This run uses the ASAP7 PDK with modified .lib files. The gates' delay, capacitance and power values were changed, so the results differ from those of the original ASAP7. The other PDK files (.lef, .gds, wire RC) are unchanged.

--- src/rtl/uart_cmd_pkg.sv ---
// uart_cmd_pkg: command opcodes and host FSM states shared by the command host and bridge
package uart_cmd_pkg;
  localparam logic [7:0] CMD_WRITE = 8'h77;
  localparam logic [7:0] CMD_READ = 8'h72;
  typedef enum logic [2:0] {IDLE, TX_BYTE, TX_HOLD, RX_WAIT, DONE} host_state_t;
endpackage

--- src/rtl/uart_cmd_host.sv ---
// uart_cmd_host: serialises one read/write command onto a UART byte handshake and reports its completion
module uart_cmd_host
  import uart_cmd_pkg::*;
#(
  parameter int TimeoutCycles = 1_000_000,
  parameter int TxHoldoff = 2
) (
  input  logic       i_clk,
  input  logic       i_rst,
  input  logic       i_cmd_valid,
  output logic       o_cmd_ready,
  input  logic       i_cmd_write,
  input  logic [7:0] i_cmd_addr,
  input  logic [7:0] i_cmd_data,
  output logic       o_rsp_valid,
  output logic [7:0] o_rsp_data,
  output logic       o_rsp_err,
  output logic [7:0] o_tx_data,
  output logic       o_tx_req,
  input  logic       i_tx_rdy,
  input  logic [7:0] i_rx_data,
  input  logic       i_rx_rdy,
  output logic       o_rx_req
);
  localparam int CW = $clog2(TimeoutCycles + 1);
  host_state_t r_state, w_next;
  logic [1:0] r_idx, w_idx;
  logic [CW-1:0] r_cnt, w_cnt;
  logic r_ready, r_write, r_tx_req, r_rx_req, r_rsp_valid, r_rsp_err;
  logic [7:0] r_addr, r_data, r_tx_data, r_rsp_data, w_byte;
  logic w_accept, w_last, w_tx_fire, w_rx_fire, w_rsp_fire, w_rsp_err;
  assign o_cmd_ready = r_ready;
  assign o_rsp_valid = r_rsp_valid;
  assign o_rsp_data = r_rsp_data;
  assign o_rsp_err = r_rsp_err;
  assign o_tx_data = r_tx_data;
  assign o_tx_req = r_tx_req;
  assign o_rx_req = r_rx_req;
  assign w_accept = r_state == IDLE && r_ready && i_cmd_valid;
  assign w_byte = r_idx == 2'd0 ? (r_write ? CMD_WRITE : CMD_READ) : r_idx == 2'd1 ? r_addr : r_data;
  assign w_last = r_idx == (r_write ? 2'd2 : 2'd1);
  // Any received byte is consumed in every state; it only becomes a response in RX_WAIT.
  assign w_rx_fire = i_rx_rdy && !r_rx_req;
  always_comb begin
    w_next = r_state;
    w_idx = r_idx;
    w_cnt = r_cnt;
    w_tx_fire = 1'b0;
    w_rsp_fire = 1'b0;
    w_rsp_err = 1'b0;
    case (r_state)
      IDLE: begin
        w_next = w_accept ? TX_BYTE : IDLE;
        w_idx = w_accept ? 2'd0 : r_idx;
      end
      TX_BYTE: begin
        w_tx_fire = i_tx_rdy;
        w_next = i_tx_rdy ? TX_HOLD : TX_BYTE;
        w_cnt = '0;
      end
      TX_HOLD: begin
        if (r_cnt == CW'(TxHoldoff - 1)) begin
          w_idx = r_idx + 2'd1;
          w_cnt = '0;
          w_next = !w_last ? TX_BYTE : r_write ? DONE : RX_WAIT;
          w_rsp_fire = w_last && r_write;
        end else begin
          w_cnt = r_cnt + CW'(1);
        end
      end
      RX_WAIT: begin
        w_rsp_fire = w_rx_fire || r_cnt == CW'(TimeoutCycles - 1);
        w_rsp_err = !w_rx_fire && w_rsp_fire;
        w_next = w_rsp_fire ? IDLE : RX_WAIT;
        w_cnt = r_cnt == '1 ? r_cnt : r_cnt + CW'(1);
      end
      default: w_next = IDLE;
    endcase
  end
  always_ff @(posedge i_clk) begin
    if (i_rst) begin
      r_state <= IDLE;
      r_idx <= '0;
      r_cnt <= '0;
      r_ready <= 1'b0;
      r_write <= 1'b0;
      r_addr <= '0;
      r_data <= '0;
      r_tx_req <= 1'b0;
      r_tx_data <= '0;
      r_rx_req <= 1'b0;
      r_rsp_valid <= 1'b0;
      r_rsp_err <= 1'b0;
      r_rsp_data <= '0;
    end else begin
      r_state <= w_next;
      r_idx <= w_idx;
      r_cnt <= w_cnt;
      r_ready <= w_next == IDLE;
      if (w_accept) begin
        r_write <= i_cmd_write;
        r_addr <= i_cmd_addr;
        r_data <= i_cmd_data;
      end
      r_tx_req <= w_tx_fire;
      r_tx_data <= w_tx_fire ? w_byte : '0;
      r_rx_req <= w_rx_fire;
      r_rsp_valid <= w_rsp_fire;
      r_rsp_err <= w_rsp_err;
      if (w_rsp_fire) r_rsp_data <= (r_write || w_rsp_err) ? '0 : i_rx_data;
    end
  end
endmodule

--- config.mk ---
export PLATFORM = asap7
export DESIGN_NAME = uart_cmd_host
export DESIGN_NICKNAME = d
export VERILOG_FILES = /design/src/rtl/uart_cmd_pkg.sv /design/src/rtl/uart_cmd_host.sv
export SDC_FILE = /design/constraint.sdc
export NUM_CORES = 1
export LEC_CHECK = 0
export ABC_AREA = 1
export CAP_MARGIN = 20
export CELL_PAD_IN_SITES_DETAIL_PLACEMENT = 1
export CELL_PAD_IN_SITES_GLOBAL_PLACEMENT = 1
export CORE_ASPECT_RATIO = 1.2
export CORE_MARGIN = 1
export CORE_UTILIZATION = 50
export CORNER = TC
export DETAILED_ROUTE_END_ITERATION = 12
export DONT_BUFFER_PORTS = 1
export PLACE_DENSITY_LB_ADDON = 0.1
export SYNTH_ARGS = -nofsm -noshare
export SYNTH_HDL_FRONTEND = slang
export SYNTH_SLANG_ARGS = --single-unit
export TC_NLDM_LIB_FILES = /design/modified/asap7sc7p5t_AO_RVT_TT_nldm_211120.lib /design/modified/asap7sc7p5t_INVBUF_RVT_TT_nldm_220122.lib /design/modified/asap7sc7p5t_OA_RVT_TT_nldm_211120.lib /design/modified/asap7sc7p5t_SIMPLE_RVT_TT_nldm_211120.lib /design/modified/asap7sc7p5t_SEQ_RVT_TT_nldm_220123.lib
--- constraint.sdc ---
# times in ps, capacitances in fF
create_clock -name i_clk -period 646 [get_ports i_clk]
set_input_delay 64.6 -clock i_clk [delete_from_list [all_inputs] [get_ports i_clk]]
set_output_delay 64.6 -clock i_clk [all_outputs]
set_load 2 [all_outputs]
--- asap7_excerpts/config.mk ---
# Some lines of asap7/config.mk
# The design's config.mk overrides what is set with ?=.
export DONT_USE_CELLS          = *x1p*_ASAP7* *xp*_ASAP7*
export DONT_USE_CELLS          += SDF* ICG*
export IO_PLACER_H             ?= M4
export IO_PLACER_V             ?= M5
export MIN_ROUTING_LAYER       ?= M2
export MIN_CLK_ROUTING_LAYER   ?= M4
export MAX_ROUTING_LAYER       ?= M7
--- asap7_excerpts/tech.lef ---
# Some lines of asap7/lef/asap7_tech_1x_201209.lef
LAYER M2
  TYPE ROUTING ;
  DIRECTION HORIZONTAL ;
  WIDTH 0.018 ;
  PITCH 0.045 0.036 ;
END M2
LAYER M3
  TYPE ROUTING ;
  DIRECTION VERTICAL ;
  PITCH 0.036 ;
  WIDTH 0.018 ;
END M3
LAYER M4
  TYPE ROUTING ;
  DIRECTION HORIZONTAL ;
  PITCH 0.048 ;
  WIDTH 0.024 ;
END M4
LAYER M5
  TYPE ROUTING ;
  DIRECTION VERTICAL ;
  PITCH 0.048 ;
  WIDTH 0.024 ;
END M5
LAYER M6
  TYPE ROUTING ;
  DIRECTION HORIZONTAL ;
  PITCH 0.064 ;
  WIDTH 0.032 ;
END M6
LAYER M7
  TYPE ROUTING ;
  DIRECTION VERTICAL ;
  PITCH 0.064 ;
  WIDTH 0.032 ;
  TYPE ROUTING ;
  DIRECTION VERTICAL ;
END M7
# Some lines of asap7/lef/asap7sc7p5t_28_R_1x_220121a.lef
SITE asap7sc7p5t
  CLASS CORE ;
  SIZE 0.054 BY 0.270 ;
END asap7sc7p5t
--- asap7_excerpts/setRC.tcl ---
# Some lines of asap7/setRC.tcl
# Resistance in kohm and capacitance in fF, per um of wire. Final timing uses extracted values instead.
set_layer_rc -layer M2 -resistance 4.62311E-02 -capacitance 1.84542E-01
set_layer_rc -layer M3 -resistance 3.63251E-02 -capacitance 1.53955E-01
set_layer_rc -layer M4 -resistance 2.03083E-02 -capacitance 1.89434E-01
set_layer_rc -layer M5 -resistance 1.93005E-02 -capacitance 1.71593E-01
set_layer_rc -layer M6 -resistance 1.18619E-02 -capacitance 1.76146E-01
set_layer_rc -layer M7 -resistance 1.25311E-02 -capacitance 1.47030E-01
set_wire_rc -signal -resistance 3.23151E-02 -capacitance 1.73323E-01
set_wire_rc -clock -resistance 5.13971E-02 -capacitance 1.44549E-01
--- asap7_excerpts/modified/cells.lib ---
/* modified .lib: these are not the original PDK's values */
/* An excerpt, not the whole library; the values are the modified ones that the flow read. Cells:
   for some kinds of gate, the type with the most total area after synthesis (run 1). It also covers
   part of the worst setup path after synthesis (run 1). Some of that path's arcs have their delay
   table, with only the index points near the path's slews and loads. Of an arc's conditions, only
   those that set its delay on the path are kept. The other tables are samples, cut to their first
   index points. Units and nominal conditions, the same in each file, are given once. Everything
   else is left out. */
/* /design/modified/asap7sc7p5t_AO_RVT_TT_nldm_211120.lib (modified) */
library (asap7sc7p5t_AO_RVT_TT_nldm_211120) {
  delay_model : table_lookup;
  capacitive_load_unit (1,ff);
  leakage_power_unit : "1pW";
  time_unit : "1ps";
  voltage_unit : "1V";
  nom_voltage : 0.7;
  lu_table_template (delay_template_7x7_x1) {
    variable_1 : input_net_transition;
    variable_2 : total_output_net_capacitance;
  }
  power_lut_template (power_template_7x7_x1) {
    variable_1 : input_transition_time;
    variable_2 : total_output_net_capacitance;
  }
  cell (AOI21x1_ASAP7_75t_R) {
    area : 0.11664;
    leakage_power () {
      value : 138.385;
    }
    pin (Y) {
      direction : output;
      function : "(!A1 * !B) + (!A2 * !B)";
      max_capacitance : 23.04;
      timing () {
        related_pin : "A1";
        timing_sense : negative_unate;
        timing_type : combinational;
        cell_rise (delay_template_7x7_x1) {
          index_1 ("5, 10, 20");
          index_2 ("0.36, 0.72");
          values ( \
            "6.16799, 7.32148", \
            "7.10947, 8.25202", \
            "8.51422, 9.88965" \
          );
        }
      }
      internal_power () {
        related_pin : "B";
        when : "(!A1 * !A2)";
        rise_power (power_template_7x7_x1) {
          index_1 ("5, 10");
          index_2 ("0.36, 0.72, 1.44");
          values ( \
            "0.235901, 0.239572, 0.244051", \
            "0.230558, 0.235124, 0.239254" \
          );
        }
      }
    }
    pin (A1) {
      direction : input;
      capacitance : 0.990143;
      rise_capacitance : 0.977959;
      fall_capacitance : 0.990143;
    }
    pin (A2) {
      direction : input;
      capacitance : 0.857327;
      rise_capacitance : 0.857327;
      fall_capacitance : 0.856594;
    }
    pin (B) {
      direction : input;
      capacitance : 1.00959;
      rise_capacitance : 1.00959;
      fall_capacitance : 1.00784;
    }
  }
}
/* /design/modified/asap7sc7p5t_INVBUF_RVT_TT_nldm_220122.lib (modified) */
library (asap7sc7p5t_INVBUF_RVT_TT_nldm_211120) {
  lu_table_template (delay_template_7x7_x1) {
    variable_1 : input_net_transition;
    variable_2 : total_output_net_capacitance;
  }
  cell (BUFx2_ASAP7_75t_R) {
    area : 0.0729;
    leakage_power () {
      value : 169.168;
    }
    pin (Y) {
      direction : output;
      function : "A";
      max_capacitance : 92.16;
      timing () {
        related_pin : "A";
        timing_sense : positive_unate;
        timing_type : combinational;
        cell_fall (delay_template_7x7_x1) {
          index_1 ("10, 20, 40");
          index_2 ("5.76, 11.52");
          values ( \
            "33.616, 45.0368", \
            "37.7783, 49.3195", \
            "45.6727, 57.1396" \
          );
        }
      }
    }
    pin (A) {
      direction : input;
      capacitance : 0.45948;
      rise_capacitance : 0.45948;
      fall_capacitance : 0.459438;
    }
  }
  cell (BUFx3_ASAP7_75t_R) {
    area : 0.08748;
    pin (Y) {
      direction : output;
      function : "A";
      max_capacitance : 92.16;
      timing () {
        related_pin : "A";
        timing_sense : positive_unate;
        timing_type : combinational;
        cell_fall (delay_template_7x7_x1) {
          index_1 ("5, 10, 20");
          index_2 ("1.44, 2.88, 5.76");
          values ( \
            "19.6346, 22.2627, 26.698", \
            "21.6328, 24.2684, 28.7018", \
            "25.9866, 28.599, 33.0079" \
          );
        }
      }
    }
    pin (A) {
      direction : input;
      capacitance : 0.541447;
      rise_capacitance : 0.541447;
      fall_capacitance : 0.541427;
    }
  }
  cell (INVx1_ASAP7_75t_R) {
    area : 0.04374;
    leakage_power () {
      value : 113.573;
    }
    pin (Y) {
      direction : output;
      function : "!A";
      max_capacitance : 46.08;
      timing () {
        related_pin : "A";
        timing_sense : negative_unate;
        timing_type : combinational;
        cell_fall (delay_template_7x7_x1) {
          index_1 ("5, 10");
          index_2 ("0.72, 1.44, 2.88");
          values ( \
            "5.22451, 7.30471, 11.3779", \
            "6.71033, 8.83885, 12.908" \
          );
        }
      }
    }
    pin (A) {
      direction : input;
      capacitance : 0.551736;
      rise_capacitance : 0.551736;
      fall_capacitance : 0.551486;
    }
  }
}
/* /design/modified/asap7sc7p5t_OA_RVT_TT_nldm_211120.lib (modified) */
library (asap7sc7p5t_OA_RVT_TT_nldm_211120) {
  lu_table_template (delay_template_7x7_x1) {
    variable_1 : input_net_transition;
    variable_2 : total_output_net_capacitance;
  }
  cell (OA211x2_ASAP7_75t_R) {
    area : 0.11664;
    pin (Y) {
      direction : output;
      function : "(A1 * B * C) + (A2 * B * C)";
      max_capacitance : 92.16;
      timing () {
        related_pin : "B";
        timing_sense : positive_unate;
        timing_type : combinational;
        when : "(A1 * !A2 * C)";
        cell_rise (delay_template_7x7_x1) {
          index_1 ("10, 20, 40");
          index_2 ("1.44, 2.88");
          values ( \
            "20.5565, 23.5802", \
            "22.3025, 25.3247", \
            "25.7509, 28.7174" \
          );
        }
      }
    }
    pin (A1) {
      direction : input;
      capacitance : 0.492973;
      rise_capacitance : 0.487954;
      fall_capacitance : 0.492973;
    }
    pin (A2) {
      direction : input;
      capacitance : 0.522077;
      rise_capacitance : 0.521818;
      fall_capacitance : 0.522077;
    }
    pin (B) {
      direction : input;
      capacitance : 0.39775;
      rise_capacitance : 0.39775;
      fall_capacitance : 0.391424;
    }
    pin (C) {
      direction : input;
      capacitance : 0.408499;
      rise_capacitance : 0.408499;
      fall_capacitance : 0.399815;
    }
  }
  cell (OAI21x1_ASAP7_75t_R) {
    area : 0.11664;
    leakage_power () {
      value : 243.748;
    }
    pin (Y) {
      direction : output;
      function : "(!A1 * !A2) + (!B)";
      max_capacitance : 46.08;
    }
    pin (A1) {
      direction : input;
      capacitance : 1.12352;
      rise_capacitance : 1.12352;
      fall_capacitance : 1.10802;
    }
    pin (A2) {
      direction : input;
      capacitance : 0.962022;
      rise_capacitance : 0.962022;
      fall_capacitance : 0.961946;
    }
    pin (B) {
      direction : input;
      capacitance : 1.2632;
      rise_capacitance : 1.26104;
      fall_capacitance : 1.2632;
    }
  }
}
/* /design/modified/asap7sc7p5t_SIMPLE_RVT_TT_nldm_211120.lib (modified) */
library (asap7sc7p5t_SIMPLE_RVT_TT_nldm_211120) {
  lu_table_template (delay_template_7x7_x1) {
    variable_1 : input_net_transition;
    variable_2 : total_output_net_capacitance;
  }
  power_lut_template (power_template_7x7_x1) {
    variable_1 : input_transition_time;
    variable_2 : total_output_net_capacitance;
  }
  cell (AND2x2_ASAP7_75t_R) {
    area : 0.08748;
    leakage_power () {
      value : 305.563;
    }
    pin (Y) {
      direction : output;
      function : "(A * B)";
      max_capacitance : 92.16;
      timing () {
        related_pin : "A";
        timing_sense : positive_unate;
        timing_type : combinational;
        cell_rise (delay_template_7x7_x1) {
          index_1 ("5, 10");
          index_2 ("1.44, 2.88, 5.76");
          values ( \
            "23.1535, 27.423, 34.8408", \
            "24.5967, 28.8534, 36.2997" \
          );
        }
      }
    }
    pin (A) {
      direction : input;
      capacitance : 0.473659;
      rise_capacitance : 0.473659;
      fall_capacitance : 0.460701;
    }
    pin (B) {
      direction : input;
      capacitance : 0.515796;
      rise_capacitance : 0.515504;
      fall_capacitance : 0.515796;
    }
  }
  cell (NAND2x1_ASAP7_75t_R) {
    area : 0.08748;
    leakage_power () {
      value : 128.642;
    }
    pin (Y) {
      direction : output;
      function : "(!A) + (!B)";
      max_capacitance : 46.08;
      timing () {
        related_pin : "B";
        timing_sense : negative_unate;
        timing_type : combinational;
        cell_rise (delay_template_7x7_x1) {
          index_1 ("10, 20, 40");
          index_2 ("0.72, 1.44");
          values ( \
            "11.8895, 15.4073", \
            "15.5708, 19.6325", \
            "20.7978, 26.3394" \
          );
        }
      }
      internal_power () {
        related_pin : "B";
        rise_power (power_template_7x7_x1) {
          index_1 ("5, 10");
          index_2 ("0.72, 1.44");
          values ( \
            "0.306354, 0.318541", \
            "0.294302, 0.30385" \
          );
        }
      }
    }
    pin (A) {
      direction : input;
      capacitance : 0.732735;
      rise_capacitance : 0.732735;
      fall_capacitance : 0.705939;
    }
    pin (B) {
      direction : input;
      capacitance : 0.732845;
      rise_capacitance : 0.731744;
      fall_capacitance : 0.732845;
    }
  }
  cell (NOR2x1_ASAP7_75t_R) {
    area : 0.08748;
    leakage_power () {
      value : 96.0135;
    }
    pin (Y) {
      direction : output;
      function : "(!A * !B)";
      max_capacitance : 46.08;
      timing () {
        related_pin : "A";
        timing_sense : negative_unate;
        timing_type : combinational;
        cell_rise (delay_template_7x7_x1) {
          index_1 ("5, 10, 20");
          index_2 ("0.72, 1.44");
          values ( \
            "11.1104, 14.469", \
            "12.9104, 16.2955", \
            "15.7682, 19.535" \
          );
        }
      }
    }
    pin (A) {
      direction : input;
      capacitance : 0.801088;
      rise_capacitance : 0.770994;
      fall_capacitance : 0.801088;
    }
    pin (B) {
      direction : input;
      capacitance : 0.813744;
      rise_capacitance : 0.813744;
      fall_capacitance : 0.811768;
    }
  }
  cell (OR3x1_ASAP7_75t_R) {
    area : 0.08748;
    leakage_power () {
      value : 101.75;
    }
    pin (Y) {
      direction : output;
      function : "(A) + (B) + (C)";
      max_capacitance : 46.08;
      timing () {
        related_pin : "B";
        timing_sense : positive_unate;
        timing_type : combinational;
        cell_fall (delay_template_7x7_x1) {
          index_1 ("5, 10");
          index_2 ("0.72, 1.44");
          values ( \
            "19.7497, 22.341", \
            "20.5708, 23.1525" \
          );
        }
      }
    }
    pin (A) {
      direction : input;
      capacitance : 0.443632;
      rise_capacitance : 0.443632;
      fall_capacitance : 0.442059;
    }
    pin (B) {
      direction : input;
      capacitance : 0.414797;
      rise_capacitance : 0.406307;
      fall_capacitance : 0.414797;
    }
    pin (C) {
      direction : input;
      capacitance : 0.415011;
      rise_capacitance : 0.40573;
      fall_capacitance : 0.415011;
    }
  }
  cell (XOR2x2_ASAP7_75t_R) {
    area : 0.16038;
    leakage_power () {
      value : 303.905;
    }
    pin (Y) {
      direction : output;
      function : "(A * !B) + (!A * B)";
      max_capacitance : 92.16;
      timing () {
        related_pin : "A";
        timing_sense : positive_unate;
        timing_type : combinational;
        when : "!B";
        cell_rise (delay_template_7x7_x1) {
          index_1 ("5, 10");
          index_2 ("1.44, 2.88");
          values ( \
            "24.6371, 28.8155", \
            "25.9273, 30.1028" \
          );
        }
      }
    }
    pin (A) {
      direction : input;
      capacitance : 0.90242;
      rise_capacitance : 0.822364;
      fall_capacitance : 0.90242;
    }
    pin (B) {
      direction : input;
      capacitance : 0.95259;
      rise_capacitance : 0.95259;
      fall_capacitance : 0.94505;
    }
  }
}
/* /design/modified/asap7sc7p5t_SEQ_RVT_TT_nldm_220123.lib (modified) */
library (asap7sc7p5t_SEQ_RVT_TT_nldm_220123) {
  lu_table_template (delay_template_7x7) {
    variable_1 : input_net_transition;
    variable_2 : total_output_net_capacitance;
  }
  power_lut_template (passive_power_template_7x1) {
    variable_1 : input_transition_time;
  }
  cell (DFFHQNx1_ASAP7_75t_R) {
    area : 0.2916;
    leakage_power () {
      value : 402.04;
    }
    pin (QN) {
      direction : output;
      function : "IQN";
      max_capacitance : 46.08;
      timing () {
        related_pin : "CLK";
        timing_sense : non_unate;
        timing_type : rising_edge;
        cell_rise (delay_template_7x7) {
          index_1 ("5, 10");
          index_2 ("0.72, 1.44");
          values ( \
            "31.4134, 34.6782", \
            "32.5696, 35.8381" \
          );
        }
      }
    }
    pin (CLK) {
      direction : input;
      capacitance : 0.417768;
      rise_capacitance : 0.417531;
      fall_capacitance : 0.417768;
      internal_power () {
        when : "(!D * !QN)";
        fall_power (passive_power_template_7x1) {
          index_1 ("5, 10, 20");
          values ( \
            "0.539407, 0.536181, 0.530636" \
          );
        }
      }
    }
    pin (D) {
      direction : input;
      capacitance : 0.491763;
      rise_capacitance : 0.491763;
      fall_capacitance : 0.489021;
    }
    ff (IQN,IQNN) {
      clocked_on : "CLK";
      next_state : "!D";
    }
  }
}
# results with the modified .lib
* Word level (Yosys, flattened, before mapping) *
Cells that the tools add are included.

storage, ports and cells
  logic and storage cells = 66
  output and inout bits = 21
  input port bits = 30
  bits in registers = 63

operators by class
  bitwise operators = 1
  muxes and demuxes = 22
  reduce and logical (&&, ||, !) cells = 17
  equality and inequality tests = 11
  add/subtract/negate cells = 2

operators by type and width
  kind                                                                    count
  20-bit one-hot mux with 3 select lines                                  1
  20-bit equality test, second input constant                             2
  20-bit 2-to-1 mux                                                       2
  8-bit 2-to-1 mux                                                        3
  20-bit by 1-bit adder with 20-bit output, second input constant         1
  20-bit by 1-bit equality test with 1-bit output, second input constant  1
  3-bit 2-to-1 mux                                                        4
  3-bit one-hot mux with 4 select lines                                   1
  2-bit 2-to-1 mux                                                        5
  3-bit by 2-bit equality test with 1-bit output, second input constant   2
  3-bit logical NOT                                                       2
  2-bit inequality test, second input constant                            3
  1-bit logical AND                                                       5
  1-bit 2-to-1 mux                                                        4
  2-bit one-hot mux with 2 select lines                                   1
  3-bit by 1-bit equality test with 1-bit output, second input constant   1
  3-bit AND reduction                                                     1
  3-bit nonzero test                                                      1
  2-bit by 1-bit adder with 2-bit output, second input constant           1
  2-bit by 1-bit equality test with 1-bit output, second input constant   1
  2-bit equality test                                                     1
  1-bit logical NOT                                                       2
  2-bit logical NOT                                                       1
  1-bit logical OR                                                        2
  5 further kinds                                                         5

* Longest topological paths before layout *
Gate-level depths: netlist (run 1).

  depth in word-level cells = 7
  mapped depth = 10
  gate-level depth less buffers = 9

* Worst setup path after synthesis (run 1) *
Ideal clock, no wire load.

  path kind = input to register
  from = input i_cmd_valid
  to = register r_data[1]
  stages = 7
  path slack = 425.8 ps
  data arrival time = 209.5 ps
  data required time = 635.3 ps
  library setup time = 10.7 ps
  buffers on the path = 2
  cells stage by stage = INVx1 OR3x1 OR3x1 BUFx3 BUFx2 NAND2x1 OA211x2

on the way
  word-level cells in the longest chain between the ends = 1

ends and longest elaborated chain
  what                    RTL line              text
  start: declaration      uart_cmd_host.sv:10   input logic i_cmd_valid,
  1-bit logical AND       uart_cmd_host.sv:39   assign w_accept = r_state == IDLE && r_ready && i_cmd_valid;
  end signal: assignment  uart_cmd_host.sv:103  r_data <= i_cmd_data;
  end: declaration        uart_cmd_host.sv:30   logic [7:0] r_addr, r_data, r_tx_data, r_rsp_data, w_byte;

Every way passes these cells.
A chain may end at the register's enable or synchronous reset.

* Worst setup path after layout (run 1) *
  from = register r_cnt[4]
  to = register r_cnt[19]

on the way
  word-level cells in the longest chain between the ends = 3
  elaborated cells on any way between the ends = 8
  those cells by class = add/sub (1); eq/ne (3); mux (3); reduce/logical (1)

ends and longest elaborated chain
  what                                                                           RTL line                                  text
  start: declaration                                                             uart_cmd_host.sv:28                       logic [CW-1:0] r_cnt, w_cnt;
  start signal: assignment                                                       uart_cmd_host.sv:98                       r_cnt <= w_cnt;
  20-bit by 1-bit adder with 20-bit output, or another cell as far along         uart_cmd_host.sv:68, uart_cmd_host.sv:75
  20-bit 2-to-1 mux, or another cell as far along                                uart_cmd_host.sv:75                       w_cnt = r_cnt == '1 ? r_cnt : r_cnt + CW'(1);
  20-bit one-hot mux with 3 select lines or 2-bit AND reduction (tied branches)  n/a

Parallel ways exist; a longest one is shown, timed or not. The select of a mux whose other input is x is not followed.

* Use of the excerpt's cells after synthesis (run 1) *
instances and area
  cell                           count  area (um^2)
  DFFHQNx1                       63     18.371
  NAND2x1                        63     5.511
  AOI21x1                        41     4.782
  INVx1                          68     2.974
  OR3x1                          32     2.799
  OAI21x1                        23     2.683
  OA211x2                        17     1.983
  NOR2x1                         12     1.050
  BUFx2                          11     0.802
  XOR2x2                         5      0.802
  BUFx3                          6      0.525
  AND2x2                         4      0.350
  types not in the excerpt (14)  74     8.748
  total                          419    51.380

* Cell delays on the worst setup path before layout (run 1) *
Ideal clock, no wire load.

launch
  path kind = input to register
  input arrival = 64.6 ps

arc by arc
  cell     pins    edges         input slew (ps)  fanout  load capacitance (fF)  cell delay (ps)  output arrival (ps)
  INVx1    A -> Y  rise -> fall  0.0              1       0.41                   2.9              67.5
  OR3x1    B -> Y  fall -> fall  3.3              1       0.44                   18.5             85.9
  OR3x1    A -> Y  fall -> fall  7.3              1       0.54                   18.2             104.2
  BUFx3    A -> Y  fall -> fall  7.8              9       5.59                   27.5             131.7
  BUFx2    A -> Y  fall -> fall  20.2             10      7.33                   41.0             172.7
  NAND2x1  B -> Y  fall -> rise  34.0             1       0.40                   17.0             189.7
  OA211x2  B -> Y  rise -> rise  17.4             1       0.49                   19.9             209.5

end of the path
  data arrival time = 209.5 ps
  data required time = 635.3 ps
  path slack = 425.8 ps

# results with the modified .lib
==> reports/qor.yml, run 1 <==
run_status: "finished clean"
ctsHtreeMaxLevel: 3
coreArea_sq_um: 99.1
m3_wirelength_microns: 475
switching_share_pct: 25.8
drt-m2-wl_microns: 356
num_vias: 3344
cts_sinks: 63
fin_hold_ws_ps: 4.42
finalPower_mw: 0.229
synth_nets: 449
syn_area_sq_um: 51.4
die_h_microns: 13.1
ctsResizeCount: 0
grt_usage_pct: 7.96
synth_cell_type_count: 26
drv_cap: 0
crit_required_ps: 707
first_pass_iters: 2
hold_violations: 0
portBuffers: 0
hp-class: "in2reg"
synth.top_cell.area_share_pct: 35.8
final_cells: 513
grt_overflow: 0
clkPwrFrac_pct: 35.9
p_int_mw: 0.170
cts_made_buffers: 9
cp_max_fo: 20
drv_slew: 0
final_util_pct: 54.9
row_count: 40
period_share_pct: 41.2
period_needed_ps: 266
peakVddDrop_mv: 1.40
p_comb_share_pct: 13.0
clk_pin_slew_ps: 26
ys_ff_latch: 63
diodes: 0
slew_headroom_pct: 37.4
tightest_slew_ps: 200
drive_gt1_share_pct: 22.4
fmax_mhz: 3760
die-width_microns: 11.3
synthToLayoutAreaGrowth_pct: 5.99
arrival_ps: 327
tns_ps: 0
cts_tree: "built"
p_leak_nw: 71.9
grt_pass1_wl_microns: 1490
whs_path_depth: 2
drtIter0Drc: 65
clk_path_buf_depth: 2
synth_ff_type: "DFFHQNx1"
place_inst: 477
setup_violations: 0
ios: 51
multiInputGateArea_sq_um: 27.5
fill_cells: 731
path_class: "reg2reg"
synth_area_leaders: "DFFHQNx1 36%, NAND2x1 11%, AOI21x1 9.3%"
wl_m4_microns: 53
wl_microns: 925
seqPwrFrac_pct: 51.1
start_util_pct: 51.8
post-synth-top-area-cell: "DFFHQNx1"
ff2ff_path_depth: 6
power_switching_mw: 0.0592
cts_root_buf: "BUFx4"
ys_async_sr_fraction_pct: 0
rrSetupSlack_ps: 380
synth-seq-area-share_pct: 35.8
drcViolationCount: 0
seq_area_sq_um: 18.4
ys_warn_count: 1
grt_max_degree: 37
fin_nets: 458
pwr_density_cell_nw_per_um2: 4210
place.gp.congestion: 0.534
dieArea_sq_um: 147
rsz0062_at_grt: "no"
clock_latency_ps: 73
fin_skew_ps: 4.96
synth_common_cells: "68 x INVx1, 63 x DFFHQNx1, 63 x NAND2x1"
syn_area_per_cell_sq_um: 0.123
startpoint_type: "flip-flop"
ant_nets: 0
endpoint_kind: "flip-flop"
avgRoutedWirePerCell_microns: 1.80
viasPerCell: 6.52
synthCells: 419
synth_most_common_cell: "INVx1"
grt_pass1_vias: 3305
dp_hpwl_microns: 660
==> metrics by stage <==
step           setup WS [ps]  instance area (sq um)
2_1_floorplan            426                   51.4
3_3_place_gp             376                   51.4
3_5_place_dp             371                   51.4
4_1_cts                  377                   53.1
5_1_grt                  363                   54.5
6_report                 380                   54.5
==> per-layer routing <==
metal / vias up / global-route usage, % / part of all wire, %
M1: 1378 / - / -
M2: 1801 / 16.1 / 38
M3: 125 / 16.9 / 51
M4: 40 / 3.05 / 5.7
M5: 0 / 2.70 / 4.2
M6: 0 / 0 / 0
M7: - / 0 / 0
==> cell usage in the layout (no fill, tap or decap), types with 8 or more instances in the layout <==
| cell | netlist | routed |
|---|---|---|
| OR2x2 | 19 | 19 |
| NOR2x1 | 12 | 12 |
| AO21x1 | 8 | 8 |
| BUFx2 | 11 | 20 |
| OAI21x1 | 23 | 23 |
| OA211x2 | 17 | 17 |
| AOI21x1 | 41 | 41 |
| OA21x2 | 8 | 8 |
| OR3x1 | 32 | 32 |
| INVx1 | 68 | 68 |
| OR4x1 | 8 | 8 |
| NAND2x1 | 63 | 63 |
| NAND3x1 | 8 | 8 |
| BUFx4 | 0 | 9 |
| DFFHQNx1 | 63 | 63 |
==> power by group through the flow <==
stage	logic, mW	registers, mW	clock network [mW]
final	0.0298	0.117	0.0823
after global routing	0.0313	0.117	0.0869
after global placement	0.0262	0.122	0
after detailed placement	0.0264	0.122	0
after floorplan	0.0288	0.121	0
after CTS	0.0278	0.117	0.0835
==> flip-flops by register name (all words and copies together), names as in the netlist <==
signal and flops:
r_data 8, o_cmd_ready 1, o_tx_data 8, r_addr 8, o_rsp_valid 1, o_rx_req 1, r_write 1, r_state 3
o_tx_req 1, r_cnt 20, r_idx 2, o_rsp_data 8, o_rsp_err 1
==> layout make-up <==
cell class | count | area share, %
clock inverter | 6 | 0.991
tap | 80 | 4.28
clock buffer | 10 | 1.90
timing repair buffer | 20 | 2.68
sequential | 63 | 33.7
multi-input combinational | 261 | 50.4
inverter | 73 | 6.00
==> logic make-up after synthesis <==
| kind of cell | synth area share, % |
|---|---|
| AND/OR/NAND/NOR | 27.4 |
| flip-flops | 35.8 |
| XOR/XNOR | 1.56 |
| AO/OA/AOI/OAI | 24.4 |
| buffers and inverters | 10.8 |
==> repair_timing <==
item	4_1_cts	5_1_grt
hold endpoints to repair	26	18
hold buffers	2	18
setup buffers	0	0
==> path summary, 6_finish.rpt <==
check,startpoint,end
hold reg to reg,r_addr[1]$_SDFFE_PP0P_,o_tx_data[1]$_SDFF_PP0_
hold / removal,i_rx_data[1],o_rsp_data[1]$_SDFFE_PP0P_
setup / recovery,r_cnt[4]$_SDFFE_PP0P_,r_cnt[19]$_SDFFE_PP0P_
setup reg to reg,r_cnt[4]$_SDFFE_PP0P_,r_cnt[19]$_SDFFE_PP0P_
==> worst max-delay path, cell delays in order, from the launching register on <==
cell	delay, ps
DFFHQNx1	49
OR2x2	21
OR4x1	50
OR4x1	33
OAI21x1	59
NAND2x1	26
AOI21x1	11
(Power assumes the default switching activity.)
==> inputs of run 2 (changes only) <==
--- a/config.mk
+++ b/config.mk
@@ -11,7 +11,7 @@
 export CELL_PAD_IN_SITES_GLOBAL_PLACEMENT = 1
 export CORE_ASPECT_RATIO = 1.2
 export CORE_MARGIN = 1
-export CORE_UTILIZATION = 50
+export CORE_UTILIZATION = 49
 export CORNER = TC
 export DETAILED_ROUTE_END_ITERATION = 12
 export DONT_BUFFER_PORTS = 1
==> constraint.sdc (replaced) <==
# times in ps, capacitances in fF
create_clock -name i_clk -period 270 [get_ports i_clk]
set_input_delay 27 -clock i_clk [delete_from_list [all_inputs] [get_ports i_clk]]
set_output_delay 27 -clock i_clk [all_outputs]
set_load 2 [all_outputs]
# results with the modified .lib
==> reports/qor.yml, run 2 (synthesis gave the netlist of run 1 again) <==
run_status: "finished clean"  # unchanged
final_common_cell: "INVx1"  # unchanged
clk_pin_slew_ps: 27  # was 26 ps
setup_violations: 0  # unchanged
cts_made_buffers: 9  # unchanged
placed_cell_area_sq_um: 52.6  # was 51.4 sq um
final_cell_mix: "68 x INVx1, 67 x BUFx2, 63 x NAND2x1, 63 x DFFHQNx1, 41 x AOI21x1"  # was 68 x INVx1, 63 x NAND2x1, 63 x DFFHQNx1, 41 x AOI21x1, 32 x OR3x1
fmax_mhz: 3720
crit_path_end: "r_addr[6]$_SDFFE_PP0P_"  # was r_cnt[19]$_SDFFE_PP0P_
cts_tree: "built"  # unchanged
dieArea_sq_um: 150  # was 147 sq um
p_leak_nw: 79.8  # was 71.9 nW
grt_pass1_vias: 3724  # was 3305
slew_headroom_pct: 44.1  # was 37.4%
ios: 51  # unchanged
arrival_ps: 340  # was 327 ps
ant_nets: 0  # unchanged
viasPerCell: 6.50  # was 6.52
ctsResizeCount: 0  # unchanged
fin_skew_ps: 4.74  # was 4.96 ps
first_pass_iters: 3  # was 2
grt_overflow: 0  # unchanged
grt_util_m3_pct: 20.6  # was 16.9%
drtIter0Drc: 63  # was 65
p_int_mw: 0.424  # was 0.170 mW
largest_reg_flops: 20  # unchanged
critical-path-max-stage-delay_ps: 92  # was 59 ps
cp_max_fo: 27  # was 20
die_h_microns: 13.2  # was 13.1 microns
crit_path_frequent_cell: "BUFx2"  # was OR4x1
path_class: "in2reg"  # was reg2reg
crit_required_ps: 341  # was 707 ps
m3_wirelength_microns: 637  # was 475 microns
diodes: 0  # unchanged
portBuffers: 0  # unchanged
place.gp.congestion: 0.547  # was 0.534
drive_gt1_share_pct: 31.7  # was 22.4%
fin_nets: 517  # was 458
seqPwrFrac_pct: 48.4  # was 51.1%
top_usage_layer: "M3"  # unchanged
synthToLayoutAreaGrowth_pct: 15.4  # was 5.99%
crit_start: "i_rst"  # was r_cnt[4]$_SDFFE_PP0P_
ff2ff_path_depth: 8  # was 6
crit_chain: "BUFx2 -> INVx1 -> BUFx3 -> OA211x2 -> BUFx2"  # was OR2x2 -> OR4x1 -> OR4x1 -> OAI21x1 -> NAND2x1 -> AOI21x1
coreArea_sq_um: 103  # was 99.1 sq um
switching_share_pct: 26.4  # was 25.8%
final_cells: 574  # was 513
place_ws_ps: 35.9  # was 371 ps
cts_sinks: 63  # unchanged
wl_m4_microns: 81  # was 53 microns
hold_violations: 0  # unchanged
die-width_microns: 11.3  # about the same
use_m2_pct: 18.1  # was 16.1%
fin_hold_ws_ps: 3.15  # was 4.42 ps
pwr_density_cell_nw_per_um2: 9720  # was 4210 nW/um^2
avgRoutedWirePerCell_microns: 2.02  # was 1.80 microns
fin_area_sq_um: 59.3  # was 54.5 sq um
final_util_pct: 57.7  # was 54.9%
tns_ps: 0  # unchanged
ctsHtreeMaxLevel: 3  # unchanged
endpoint_kind: "flip-flop"  # unchanged
cpMaxStageDelayCell: "INVx1"  # was OAI21x1
clkPwrFrac_pct: 34.5  # was 35.9%
peakVddDrop_mv: 3.41  # was 1.40 mV
drv_slew: 0  # unchanged
clk_path_buf_depth: 2  # unchanged
largest_register: "r_cnt"  # unchanged
cts_root_buf: "BUFx4"  # unchanged
finalPower_mw: 0.576  # was 0.229 mW
drcViolationCount: 0  # unchanged
worst_slack_ps: 1.10  # was 380 ps
row_count: 41  # was 40
drt-m2-wl_microns: 409  # was 356 microns
clock_latency_ps: 73  # about the same
grt_usage_pct: 9.30  # was 7.96%
worstReg2RegEnd: "r_cnt[14]$_SDFFE_PP0P_"  # was r_cnt[19]$_SDFFE_PP0P_
dp_hpwl_microns: 701  # was 660 microns
rrSetupSlack_ps: 33  # was 380 ps
wl_microns: 1160  # was 925 microns
num_vias: 3729  # was 3344
grt_max_degree: 37  # unchanged
period_needed_ps: 269
startpoint_type: "primary input"  # was flip-flop
start_util_pct: 50.0  # was 51.8%
drv_cap: 0  # unchanged
globalRoutem4Util_pct: 3.48  # was 3.05%
period_share_pct: 99.6
power_switching_mw: 0.152  # was 0.0592 mW
place_inst: 491  # was 477
grt_pass1_wl_microns: 1760  # was 1490 microns
hp-class: "in2reg"  # unchanged
p_comb_share_pct: 17.1  # was 13.0%
rr_startpoint: "r_cnt[8]$_SDFFE_PP0P_"  # was r_cnt[4]$_SDFFE_PP0P_
tightest_slew_ps: 179  # was 200 ps
## run 2: cell types whose count changed in the layout (fill, tap and decap cells not counted), sizes merged
cell     change
BUF         +59
INV          -1
CKINVDC      +1
## run 2: repair_timing
action	CTS	global route
hold buffers	56	11
setup buffers	0	0
endpoints found under the hold margin	62	11
## run 2: power groups by stage
stage	clock (mW)	sequential, mW	combinational, mW
after global placement	0	0.289	0.0683
after global routing	0.208	0.279	0.103
final	0.199	0.279	0.0983
after detailed placement	0	0.290	0.0687
after floorplan	0	0.289	0.0689
after CTS	0.199	0.278	0.0928
## run 2: worst min path at each step
stage | start | end | slack, ps | cells past startpoint
final | i_cmd_addr[3] | r_addr[3]$_SDFFE_PP0P_ | 3 | 3
after global routing | i_cmd_addr[7] | r_addr[7]$_SDFFE_PP0P_ | 0.8 | 3
after CTS | i_cmd_addr[5] | r_addr[5]$_SDFFE_PP0P_ | 0.1 | 3
after detailed placement | i_rst | r_cnt[19]$_SDFFE_PP0P_ | 26 | 1
after global placement | i_rst | r_cnt[16]$_SDFFE_PP0P_ | 26 | 1
after floorplan | r_addr[1]$_SDFFE_PP0P_ | o_tx_data[1]$_SDFF_PP0_ | 37 | 1
## run 2: final cells by class
cell class / count / area, sq um
clock buffer: 10 / 1.04
clock inverter: 6 / 0.729
fill: 803 / 43.5
inverter: 73 / 3.27
multi-input combinational: 261 / 27.5
sequential: 63 / 18.4
tap: 82 / 2.39
timing repair buffer: 79 / 6.05
## run 2: metal layers
layer | part of all wire [%] | up-vias
M2 | 35 | 2023
M1 | - | 1496
M5 | 2.9 | 0
M3 | 55 | 165
M6 | 0 | 0
M4 | 7.0 | 45
M7 | 0 | -
## run 2: critical path: cells and delay by family
| family | cells | cell delay [ps] |
|---|---|---|
| buf+inv | 4 | 257 |
| compound gates | 1 | 35 |
